[src/rtl/cpu6502_pkg.sv]
// Shared 6502 datapath definitions: widths, bus precharge value and the
// program-counter unit state encoding.
package cpu6502_pkg;

  localparam int unsigned BYTE_W = 8;
  localparam int unsigned ADDR_W = 16;

  localparam logic [BYTE_W-1:0] BUS_IDLE_DEFAULT = 8'hFF;

  typedef enum logic {
    PC_IDLE  = 1'b0,
    PC_FIXUP = 1'b1
  } pc_state_t;

endpackage

[src/rtl/pc_inc16.sv]
// PC source select ({ADH or PCH, PCLS}) followed by the 16-bit incrementer;
// carry7 flags a carry out of the low byte.
module pc_inc16
  import cpu6502_pkg::*;
(
  input  logic [BYTE_W-1:0] pch,
  input  logic [BYTE_W-1:0] adh_data,
  input  logic              adh_load,
  input  logic [BYTE_W-1:0] pcls_data,
  input  logic              inc,
  output logic [ADDR_W-1:0] sum,
  output logic              carry7
);

  logic [ADDR_W-1:0] sel;
  logic [BYTE_W:0]   low_sum;

  always_comb begin
    sel     = {(adh_load ? adh_data : pch), pcls_data};
    low_sum = {1'b0, pcls_data} + {{BYTE_W{1'b0}}, inc};
    sum     = sel + {{(ADDR_W-1){1'b0}}, inc};
    carry7  = low_sum[BYTE_W];
  end

endmodule

[src/rtl/pc_unit.sv]
// 6502 program counter: 16-bit increment, relative branch with a one-cycle
// PCH fix-up on page crossing, and PC byte drives onto ADL/ADH/DB.
module pc_unit
  import cpu6502_pkg::*;
#(
  parameter logic [ADDR_W-1:0] RESET_PC = 16'h0000,
  parameter logic [BYTE_W-1:0] BUS_IDLE = BUS_IDLE_DEFAULT
) (
  input  logic              CLK,
  input  logic              RST_N,
  input  logic [BYTE_W-1:0] PCLS_DATA,
  input  logic [BYTE_W-1:0] ADH_DATA,
  input  logic              ADH_LOAD,
  input  logic              UPDATE,
  input  logic              INC,
  input  logic              BRANCH,
  input  logic [BYTE_W-1:0] OFFSET,
  input  logic              PCL_ADL_EN,
  input  logic              PCH_ADH_EN,
  input  logic              PCL_DB_EN,
  input  logic              PCH_DB_EN,
  output logic [BYTE_W-1:0] PCL_OUT,
  output logic [BYTE_W-1:0] PCH_OUT,
  output logic [BYTE_W-1:0] ADL_OUT,
  output logic [BYTE_W-1:0] ADH_OUT,
  output logic [BYTE_W-1:0] DB_OUT,
  output logic              BUSY,
  output logic              PAGE_CROSS
);

  pc_state_t         state, next_state;
  logic [BYTE_W-1:0] pcl, pch;
  logic              page_cross;
  logic              dir_back;

  logic [ADDR_W-1:0] inc_sum;
  logic              inc_carry7;
  logic [BYTE_W-1:0] br_sum;
  logic              br_carry;
  logic              br_cross;

  pc_inc16 u_inc16 (
    .pch       (pch),
    .adh_data  (ADH_DATA),
    .adh_load  (ADH_LOAD),
    .pcls_data (PCLS_DATA),
    .inc       (INC),
    .sum       (inc_sum),
    .carry7    (inc_carry7)
  );

  // A forward branch crosses on carry; a backward one crosses when the
  // sign-extended add fails to carry (i.e. the low byte borrowed).
  always_comb begin
    {br_carry, br_sum} = {1'b0, PCLS_DATA} + {1'b0, OFFSET};
    br_cross           = OFFSET[BYTE_W-1] ? ~br_carry : br_carry;
  end

  always_ff @(posedge CLK) begin
    if (!RST_N) state <= PC_IDLE;
    else        state <= next_state;
  end

  always_comb begin
    next_state = state;
    case (state)
      PC_IDLE:  if (UPDATE && BRANCH && br_cross) next_state = PC_FIXUP;
      PC_FIXUP: next_state = PC_IDLE;
      default:  next_state = PC_IDLE;
    endcase
  end

  always_comb begin
    BUSY = (state == PC_FIXUP);
  end

  always_ff @(posedge CLK) begin
    if (!RST_N) begin
      pcl        <= RESET_PC[BYTE_W-1:0];
      pch        <= RESET_PC[ADDR_W-1:BYTE_W];
      page_cross <= 1'b0;
      dir_back   <= 1'b0;
    end else begin
      case (state)
        PC_IDLE: begin
          if (UPDATE && BRANCH) begin
            pcl        <= br_sum;
            page_cross <= br_cross;
            if (br_cross) dir_back <= OFFSET[BYTE_W-1];
          end else if (UPDATE) begin
            {pch, pcl} <= inc_sum;
            page_cross <= inc_carry7;
          end else begin
            page_cross <= 1'b0;
          end
        end
        PC_FIXUP: begin
          pch        <= dir_back ? pch - 8'd1 : pch + 8'd1;
          page_cross <= 1'b0;
          dir_back   <= 1'b0;
        end
        default: page_cross <= 1'b0;
      endcase
    end
  end

  always_comb begin
    PCL_OUT    = pcl;
    PCH_OUT    = pch;
    PAGE_CROSS = page_cross;
    ADL_OUT    = PCL_ADL_EN ? pcl : BUS_IDLE;
    ADH_OUT    = PCH_ADH_EN ? pch : BUS_IDLE;
    DB_OUT     = PCL_DB_EN ? pcl : (PCH_DB_EN ? pch : BUS_IDLE);
  end

endmodule

[config.mk]
export PLATFORM = ihp-sg13g2
export DESIGN_NAME = pc_unit
export DESIGN_NICKNAME = d
export VERILOG_FILES = /design/src/rtl/cpu6502_pkg.sv /design/src/rtl/pc_inc16.sv /design/src/rtl/pc_unit.sv
export SDC_FILE = /design/constraint.sdc
export NUM_CORES = 1
export LEC_CHECK = 0
export BUFFER_PORTS_ARGS = -buffer_cell sg13g2_buf_2
export CAP_MARGIN = 10
export CORE_MARGIN = 22
export CORE_UTILIZATION = 55
export CTS_CLUSTER_DIAMETER = 30
export DETAILED_ROUTE_END_ITERATION = 16
export PLACE_DENSITY_LB_ADDON = 0.08
export SLEW_MARGIN = 20
export SYNTH_ARGS = -nofsm -noshare
export SYNTH_HDL_FRONTEND = slang
export SYNTH_SLANG_ARGS = --single-unit
[constraint.sdc]
create_clock -name CLK -period 1.67 [get_ports CLK]
set_input_delay 0 -clock CLK [delete_from_list [all_inputs] [get_ports CLK]]
set_output_delay 0 -clock CLK [all_outputs]
set_load 0.005 [all_outputs]
; Word-level counts from Yosys, hierarchy flattened
; Cells that the tools add are included.
[totals]
register_bits = 19
input_bits = 34
elab_cells = 42
[classes]
bitwise_logic = 2
n_reduce_logical = 6
n_addsub = 5
n_mux = 20
n_eq_ne = 4
[op_table]
columns = op, count
row1 = $mux W8, 10
row2 = $add A16 B1 Y16, 1
row3 = $pmux W8 S2, 1
row4 = $add A8 B1 Y9, 1
row5 = $add A8 B8 Y9, 1
row6 = $add A8 B1 Y8 const B, 1
row7 = $ne A2 B2 Y1 const B, 4
row8 = $sub A8 B1 Y8 const B, 1
row9 = $mux W1, 6
row10 = $pmux W1 S2, 3
row11 = $reduce_and A2 Y1, 3
row12 = $logic_and A1 B1 Y1, 2
row13 = $not A1 Y1, 2
row14 = $reduce_bool A2 Y1, 1

; Longest topological paths before layout
; Gate-level depths: netlist of run 1.
[depth]
depth_word = 6
ltp_mapped = 9
depth_no_buf = 7

; Hierarchy
; A second synthesis of run 1 with hierarchy kept.
[unflattened]
cells_unflattened = 316
hier_area_um2 = 4036.7
[modules_own_cells]
columns = module, n_inst, area_each_um2, cells_per_inst
row1 = pc_unit, 1, 3321.8, 253
row2 = pc_inc16, 1, 714.9, 63

; Worst setup path before layout of run 1
; Ideal clock, no wire load.
[synth_path]
path_kind = reg2reg
from = register pch[2] (netlist: PCH_OUT[2])
to = register pch[7] (netlist: PCH_OUT[7])
path_slack_ns = 0.433
setup_time_ns = 0.131
synth_period_minus_slack_ns = 1.237
t_arrival_ns = 1.107
path_stages_with_launch = 9
required_time_ns = 1.539
n_path_buf = 1
path_cell_list = dfrbpq_1 > buf_1 > nand3b_1 > a22oi_1 > nand4_1 > nor2_1 > xnor2_1 > mux2_1 > a21oi_1
[synth_via]
elab_chain_len = 5
[synth_rtl]
columns = element, line
row1 = "start, declared", pc_unit.sv:32  ; logic [BYTE_W-1:0] pcl, pch;
row2 = "start signal, assigned", pc_unit.sv:80  ; pch <= RESET_PC[ADDR_W-1:BYTE_W];
row3 = "start signal, assigned", pc_unit.sv:91  ; {pch, pcl} <= inc_sum;
row4 = "start signal, assigned", pc_unit.sv:98  ; pch <= dir_back ? pch - 8'd1 : pch + 8'd1;
row5 = $mux W8, pc_inc16.sv:19  ; sel = {(adh_load ? adh_data : pch), pcls_data};
row6 = $add A16 B1 Y16, pc_inc16.sv:21  ; sum = sel + {{(ADDR_W-1){1'b0}}, inc};
row7 = $mux W8, pc_unit.sv:90  ; end else if (UPDATE) begin
row8 = $mux W8, pc_unit.sv:86  ; if (UPDATE && BRANCH) begin
row9 = $pmux W8 S2 (*), pc_unit.sv:84  ; case (state)
; Mark *: on every way between the ends. The rest lies on a longest branch, timed or not. The select of a mux whose other input is x is not followed.
; A chain may end at the register's enable or synchronous reset.

; Worst setup path in the final report of run 1
; Ends and elaborated chain as after synthesis.

==> impl_metrics.ini, run 1 <==
[sta]
hold_viol_final = 0
fin_crit_sh = 0.779
rsz0062_at_grt = false
fmax_ghz = 0.768
min_period_ps = 1300
hold_ws_ps = 69.8
clock_skew_ps = 2.59
drv_fanout = 0
drv_slew = 0
setup_tns_ps = 0
setup_viol = 0
worst_slew_pin_slew_ps = 300
relSlewSlack = 0.881

[pwr]
p_leak_nw = 160
irDropWorstVdd_uv = 2620
cellPowerDensity_nw_per_um2 = 260

[global_routing]
grt_max_degree = 9
grt-ovfl-total = 0
antenna_found_initial = 0
grt_pass1_wl_um = 14800
grt_pass1_vias = 2440
grt_usage = 0.0790

[drt]
ant_nets = 0
drc = 0
dr_total_vias = 2395
routedWlPerCell_um = 23.3
drt_first_pass_iters = 4
drtIter0Drc = 152
routed_via_density = 5.79
drt_wl_total_um = 9630

[synth]
syn_avg_cell_area_sq_um = 12.7
synthDistinctLibCells = 33
ys_ff_latch = 19
synth_warnings = 1
yosys.area.top_type = dfrbpq_1
synth.top_cell.area_share = 0.234
synth_top_cells_by_count = nand2_1 (33), nand2b_1 (26), o21ai_1 (25)
ys_top_cells_by_area = dfrbpq_1 (23%), mux2_1 (9.1%), nand2_1 (6.0%)
ys.flop_type = dfrbpq_1
ys_seq_area_frac = 0.234
synth_most_common_cell = nand2_1
syn_area_sq_um = 3980
synth_cells = 314

[placement]
placement.io_buffers = 75
hpwl_um = 8000
place_congestion = 0.523

[floorplanning]
die_h_um = 129
num_io_pins = 76
fp.dieW_um = 129
die_area_sq_um = 16700
core_sq_um = 7070
taps = 0
initial_utilization = 0.563
rows = 22

[clocking]
cts_setup_buffers = 0
numClockSinks = 19
cts_htree_levels = 2
clk_latency_ps = 190
cts_buffers = 5
clockBufferDepth = 2
clk_pin_slew_ps = 40
ctsResizeCount = 0
root_buffer = buf_4
cts_tree = built

[worst_setup_path]
startpoint_type = register
critPathKind = reg -> reg
cp.required_ps = 1730
crit_arrival_ps = 1360
cp_max_fo = 7
worstSetupEndpointType = register

[layout]
drive_gt1_frac = 0.205
antenna_cells = 0
area_growth_pct = 20.7
final_nets = 449

[status]
status = finished, final reports clean

[run]
drv_cap = 0

[worst_hold_path]
hp-class = in -> reg
-- per-layer routing --
metal,global-route usage,routed length (um)
Metal3,0.135,4750
Metal4,0,212
Metal2,0.187,4670
Metal5,0,0
-- metrics by stage --
step	power [W]	cells	instance area [sq um]	setup WS, ps	utilization
floorplan	0.000891	332	4110	433	-
global placement	0.00102	406	4700	310	0.665
detailed placement	0.00103	406	4700	257	0.665
CTS	0.00126	414	4810	372	0.680
global route	0.00131	414	4810	246	0.680
finish	0.00125	414	4810	369	0.680
-- where the power goes --
part,internal (W),switching (W),total (W)
Sequential,0.000652,0.0000259,0.000678
Clock,0.000112,0.000114,0.000226
Combinational,0.000172,0.000175,0.000347
Total,0.000936,0.000314,0.00125
-- flip-flops by register name, summed over array words and instances (netlist names) --
signal,count
PAGE_CROSS,1
PCL_OUT,8
dir_back,1
BUSY,1
PCH_OUT,8
-- worst paths after layout --
check | slack, ps | end | cells after the start | startpoint
min | 70 | PCL_OUT[6] | 3 | PCLS_DATA[5]
min reg2reg | 320 | PCL_OUT[3] | 2 | PCL_OUT[3]
max reg2reg | 370 | PCH_OUT[7] | 7 | PCH_OUT[2]
max | 370 | PCH_OUT[7] | 7 | PCH_OUT[2]
-- cell usage in the layout (no fill, tap or decap) --
master	instances
inv_1	13
buf_2	75
dfrbpq_1	19
a21oi_1	19
nand4_1	3
or3_2	1
nand2_1	33
or3_1	2
nand2b_1	26
nand3b_1	6
mux2_1	20
o21ai_1	25
nor2b_1	3
nor4_1	3
xnor2_1	14
and3_1	4
or2_1	5
dlygate4sd3_1	2
and4_1	2
mux2_2	3
tiehi	19
nor2_1	20
xor2_1	6
buf_4	5
and2_1	6
a21o_1	3
buf_1	21
a221oi_1	5
nor3_1	18
or4_1	2
nand3_1	24
nor4_2	1
a22oi_1	6
-- cell families after synthesis --
logic type / after synthesis / share of synthesized area
xor+xnor: 20 / 0.0729
buf+inv: 34 / 0.0789
compound gates: 58 / 0.144
other cells: 1 / 0.00182
flops: 19 / 0.234
mux: 23 / 0.106
simple gates: 159 / 0.362
-- what timing repair did --
action | in CTS | in global routing
hold buffers | 2 | 0
endpoints found under the setup margin | 0 | 0
hold endpoints to repair | 2 | 0
-- area by class of cell --
| cell class | count | area [sq um] |
|---|---|---|
| Clock inverter | 1 | 5.44 |
| Multi-Input combinational cell | 260 | 2730 |
| Fill cell | 405 | 2260 |
| Timing Repair Buffer | 98 | 865 |
| Clock buffer | 5 | 72.6 |
| Tie cell | 19 | 138 |
| Sequential cell | 19 | 931 |
| Inverter | 12 | 65.3 |
-- critical path, cell delays in order (launching register included) --
cell and delay, ps:
dfrbpq_1 280, nand3b_1 150, a22oi_1 130, nand4_1 220
nor2_1 110, xnor2_1 110, mux2_1 110, a21oi_1 60
Note: power is estimated with default switching activity, not from simulation.
==> run 2, diff against run 1 <==
==> constraint.sdc (replaced) <==
create_clock -name CLK -period 1.3 [get_ports CLK]
set_input_delay 0 -clock CLK [delete_from_list [all_inputs] [get_ports CLK]]
set_output_delay 0 -clock CLK [all_outputs]
set_load 0.005 [all_outputs]
==> run 2 against run 1 <==
- non-clock buffer count up 18
- clock skew increased by 1.3 ps
- count of clock-buffer cells in the layout unchanged
- total power up 30%
- clock power up 29%
- setup slack worse by 300 ps
==> impl_metrics.ini, run 2 (same netlist as run 1, synthesis figures left out) <==
[sta]
fmax_ghz = 0.812
setup_viol = 0
clock_skew_ps = 3.88
fin_crit_sh = 0.948
drv_fanout = 0
finalWorstSetupSlack_ps = 67.8
drv_slew = 0
hold_viol_final = 0
relSlewSlack = 0.870
setup_tns_ps = 0
worst_slew_pin_slew_ps = 326
min_period_ps = 1230

[placement]
place_ws_ps = -34.3
hpwl_um = 8440
placement.io_buffers = 75
place_congestion = 0.533

[pwr]
pwr-share-seq = 0.536
p_switching_w = 0.000417
cellPowerDensity_nw_per_um2 = 329
p_leak_nw = 154
swShare = 0.256
clock_power_share = 0.179
irDropWorstVdd_uv = 2700
combinationalPowerShare = 0.286
power.internal_w = 0.00121

[clocking]
cts_tree = built
clk_latency_ps = 190
cts_buffers = 5
root_buffer = buf_4
cts_htree_levels = 2
numClockSinks = 19
clockBufferDepth = 2
clk_pin_slew_ps = 40

[global_routing]
grt_pass1_vias = 2540
grt_usage = 0.0826
antenna_found_initial = 0
grt-ovfl-total = 0
grt_pass1_wl_um = 15400
grt_max_degree = 9

[layout]
final_common_cell = buf_2
area_growth_pct = 24.2
n_fill_cell = 390
final_nets = 467
fin_util = 0.700
antenna_cells = 0
final_cell_mix = buf_2 (77), buf_1 (38), nand2_1 (32)
drive_gt1_frac = 0.218

[worst_setup_path]
cp_slowest_cell = dfrbpq_2
slowest_delay_ps = 230
crit_arrival_ps = 1300
cp_max_fo = 7
rrSetupSlack_ps = 70
critPathKind = reg -> reg
startpoint_type = register
r2r_start = PCH_OUT[1]
cp.required_ps = 1370
r2r.worst_path.cells = 7
cp_cell_sequence = or3_1 -> o21ai_1 -> nand2_2 -> mux2_1 -> and3_1 -> or4_1 -> a21oi_1
worstSetupEndpointType = register
worstReg2RegEnd = PCH_OUT[7]

[drt]
routed_via_density = 5.75
metal2Wirelength_um = 5120
dr_total_vias = 2486
drt_first_pass_iters = 4
drt_wl_total_um = 10300
wl_metal4_um = 338
routedWlPerCell_um = 23.9
wl_metal3_um = 4880
drtIter0Drc = 142
drc = 0
ant_nets = 0

[floorplanning]
fp.dieW_um = 129
die_h_um = 129
rows = 22
taps = 0
die_area_sq_um = 16700
core_sq_um = 7070
num_io_pins = 76
initial_utilization = 0.563

[run]
drv_cap = 0

[status]
status = finished, final reports clean

[worst_hold_path]
hold_depth = 2
hp-class = in -> reg
hp-start = BRANCH
hold_end = PAGE_CROSS
-- run 2: cell types whose count changed in the layout (fill, tap and decap cells not counted), sizes merged --
cell,change
dlygate4sd3,-2
buf,+20
-- run 2: what timing repair did --
action,4_1_cts,5_1_grt
setup buffers,0,2
hold endpoints to repair,0,0
gates resized for setup,0,6
setup endpoints to repair,0,2
hold buffers,0,0
-- run 2: worst max-delay path by stage --
stage               cells past startpoint  startpoint    endpoint  slack, ps
global route                            8  PCH_OUT[2]  PCH_OUT[7]        -10
CTS                                     7  PCH_OUT[1]  PCH_OUT[7]         20
global placement                        9   OFFSET[0]  PCL_OUT[6]         20
floorplan                               8  PCH_OUT[2]  PCH_OUT[7]         60
finish                                  7  PCH_OUT[1]  PCH_OUT[7]         70
detailed placement                      9   OFFSET[0]  PCL_OUT[6]        -30
-- run 2: routing by layer --
metal | part of all wire | up-vias | GRT usage
Metal1 | - | 1319 | -
Metal2 | 0.50 | 1090 | 0.197
Metal3 | 0.47 | 77 | 0.140
Metal4 | 0.033 | 0 | 0
Metal5 | 0 | - | 0
-- run 2: layout make-up --
cell class	instances	area [sq um]	area share
inverters	12	65.3	0.0132
multi-input cells	260	2740	0.553
flip-flops and latches	19	938	0.190
clock inverters	1	5.44	0.00110
clock buffers	5	72.6	0.0147
repair buffers	116	989	0.200
tie cells	19	138	0.0279
-- run 2: power groups by stage --
stage                     clock, W  combinational [W]  sequential (W)
after floorplan                  0           0.000279        0.000865
after global placement           0           0.000446        0.000877
after detailed placement         0           0.000458        0.000878
after CTS                 0.000298           0.000460        0.000868
after global routing      0.000326           0.000506        0.000875
final                     0.000291           0.000465        0.000872
-- run 2: through the flow --
stage	area (sq um)	instances	hold WS [ps]	power, W
5_1_grt	4940	432	15.5	0.00171
6_report	4940	432	15.8	0.00163
2_1_floorplan	4110	332	30.7	0.00114
4_1_cts	4910	430	12.9	0.00163
3_3_place_gp	4840	424	200	0.00132
3_5_place_dp	4840	424	207	0.00134
-- run 2: critical path, delay by kind of cell, from the launching register on --
kind | cells | cell delay (ps)
AO/OA/AOI/OAI | 2 | 180
multiplexers | 1 | 150
AND/OR/NAND/NOR | 4 | 570
flip-flops | 1 | 230
==> run 3, diff against run 2 <==
--- a/config.mk
+++ b/config.mk
@@ -11,6 +11,7 @@
 export CORE_UTILIZATION = 55
 export CTS_CLUSTER_DIAMETER = 30
 export DETAILED_ROUTE_END_ITERATION = 16
+export GPL_TIMING_DRIVEN = 0
 export PLACE_DENSITY_LB_ADDON = 0.08
 export SLEW_MARGIN = 20
 export SYNTH_ARGS = -nofsm -noshare
==> run 3 against run 2 <==
- the flow now finishes with violations (setup timing)
- setup slack worse by 68 ps
- cell count up 3.5%
- register-to-register slack worse by 70 ps
==> impl_metrics.ini, run 3 (same netlist as run 1, synthesis figures left out) <==
[status]
status = complete, but fails checks
violations = setup timing

[layout]
design_area_sq_um = 5320
drive_gt1_frac = 0.260
final_common_cell = buf_2
final_nets = 482
antenna_cells = 0
fin_util = 0.753
stdcell_count = 447
area_growth_pct = 33.6
final_cell_mix = buf_2 (78), buf_1 (36), nand2_1 (30)

[sta]
setup_viol = 1
drv_fanout = 0
clock_skew_ps = 2.12
fin_crit_sh = 1.00
fmax_ghz = 0.769
drv_slew = 0
worst_slew_pin_slew_ps = 349
relSlewSlack = 0.861
finalWorstSetupSlack_ps = -0.101
min_period_ps = 1300
rsz0062_at_grt = true
hold_viol_final = 0

[drt]
routed_via_density = 5.79
metal2Wirelength_um = 5310
wl_metal4_um = 341
routedWlPerCell_um = 24.1
ant_nets = 0
drt_first_pass_iters = 4
dr_total_vias = 2586
drtIter0Drc = 197
drt_wl_total_um = 10800
wl_metal3_um = 5120
drc = 0

[floorplanning]
num_io_pins = 76
core_sq_um = 7070
die_h_um = 129
taps = 0
die_area_sq_um = 16700
rows = 22
fp.dieW_um = 129
initial_utilization = 0.563

[placement]
place_ws_ps = -339
place_area_sq_um = 4850
hpwl_um = 8530
place_congestion = 0.530
dp_cells = 417
placement.io_buffers = 69

[pwr]
cellPowerDensity_nw_per_um2 = 312
irDropWorstVdd_uv = 3840
power.internal_w = 0.00125
clock_power_share = 0.165
pwr-share-seq = 0.523
p_leak_nw = 144
swShare = 0.248
p_switching_w = 0.000411
combinationalPowerShare = 0.312

[clocking]
cts_htree_levels = 2
clockBufferDepth = 2
root_buffer = buf_4
clk_latency_ps = 190
numClockSinks = 19
clk_pin_slew_ps = 40
cts_tree = built
cts_buffers = 5

[global_routing]
grt_pass1_vias = 2450
grt_max_degree = 9
grt-ovfl-total = 0
grt_usage = 0.0841
antenna_found_initial = 0
grt_pass1_wl_um = 15500

[worst_hold_path]
hp-class = in -> reg
hold_depth = 3

[worst_setup_path]
cp_cell_sequence = buf_8 -> buf_16 -> nand3b_1 -> a22oi_1 -> nand4_1 -> buf_2 -> nor2_2 -> xnor2_1 -> mux2_1 -> a21oi_1
cp.required_ps = 1350
slowest_delay_ps = 200
crit_arrival_ps = 1350
critPathKind = reg -> reg
r2r.worst_path.cells = 10
startpoint_type = register
cp_max_fo = 6
cp_slowest_cell = dfrbpq_2
worstSetupEndpointType = register

[run]
drv_cap = 0
==> run 3: metal layers <==
metal   global-route usage  part of all wire
Metal2               0.199              0.49
Metal4                   0             0.032
Metal5                   0           0.00074
Metal3               0.144              0.48
==> run 3: final cells by class <==
type | count | area [sq um]
tie cells | 19 | 138
repair buffers | 110 | 1050
fillers | 348 | 1750
flip-flops and latches | 19 | 938
plain buffers | 21 | 279
inverters | 12 | 67.1
clock inverters | 1 | 5.44
multi-input cells | 260 | 2770
clock buffers | 5 | 72.6
==> run 3: stage by stage <==
stage / TNS (ps) / power [W] / hold slack [ps]
global route: -286 / 0.00174 / 35.4
global placement: -1430 / 0.00132 / 197
detailed placement: -1960 / 0.00134 / 185
floorplan: 0 / 0.00114 / 30.7
CTS: -27.8 / 0.00164 / 24.5
finish: -0.101 / 0.00166 / 26.2
==> run 3: power by group through the flow <==
| stage | Clock, W | Combinational (W) | Sequential, W |
|---|---|---|---|
| 2_1_floorplan | 0 | 0.000279 | 0.000865 |
| 3_3_place_gp | 0 | 0.000450 | 0.000871 |
| 3_5_place_dp | 0 | 0.000471 | 0.000872 |
| 4_1_cts | 0.000282 | 0.000491 | 0.000865 |
| 5_1_grt | 0.000307 | 0.000559 | 0.000870 |
| 6_report | 0.000273 | 0.000518 | 0.000867 |
==> run 3: repair_timing <==
action                                  in CTS  in global routing
setup buffers                                9                 15
hold buffers                                 1                  0
pin swaps                                    5                  9
endpoints found under the hold margin        1                  0
endpoints found under the setup margin       8                 13
gates resized for setup                     18                 19
==> run 3: final timing paths <==
| path | startpoint | endpoint | slack, ps |
|---|---|---|---|
| hold reg to reg | PCL_OUT[5] | PCL_OUT[5] | 320 |
| setup reg to reg | PCH_OUT[2] | PCH_OUT[7] | -0.1 |
| hold / removal | PCLS_DATA[5] | PCL_OUT[6] | 30 |
| setup / recovery | PCH_OUT[2] | PCH_OUT[7] | -0.1 |
==> run 3: worst max-delay path, delay by kind of cell, from the launching register on <==
family / cells / cell delay (ps)
XOR/XNOR: 1 / 100
AND/OR/NAND/NOR: 3 / 300
AO/OA/AOI/OAI: 2 / 190
buffers and inverters: 3 / 270
flip-flops: 1 / 200
multiplexers: 1 / 110
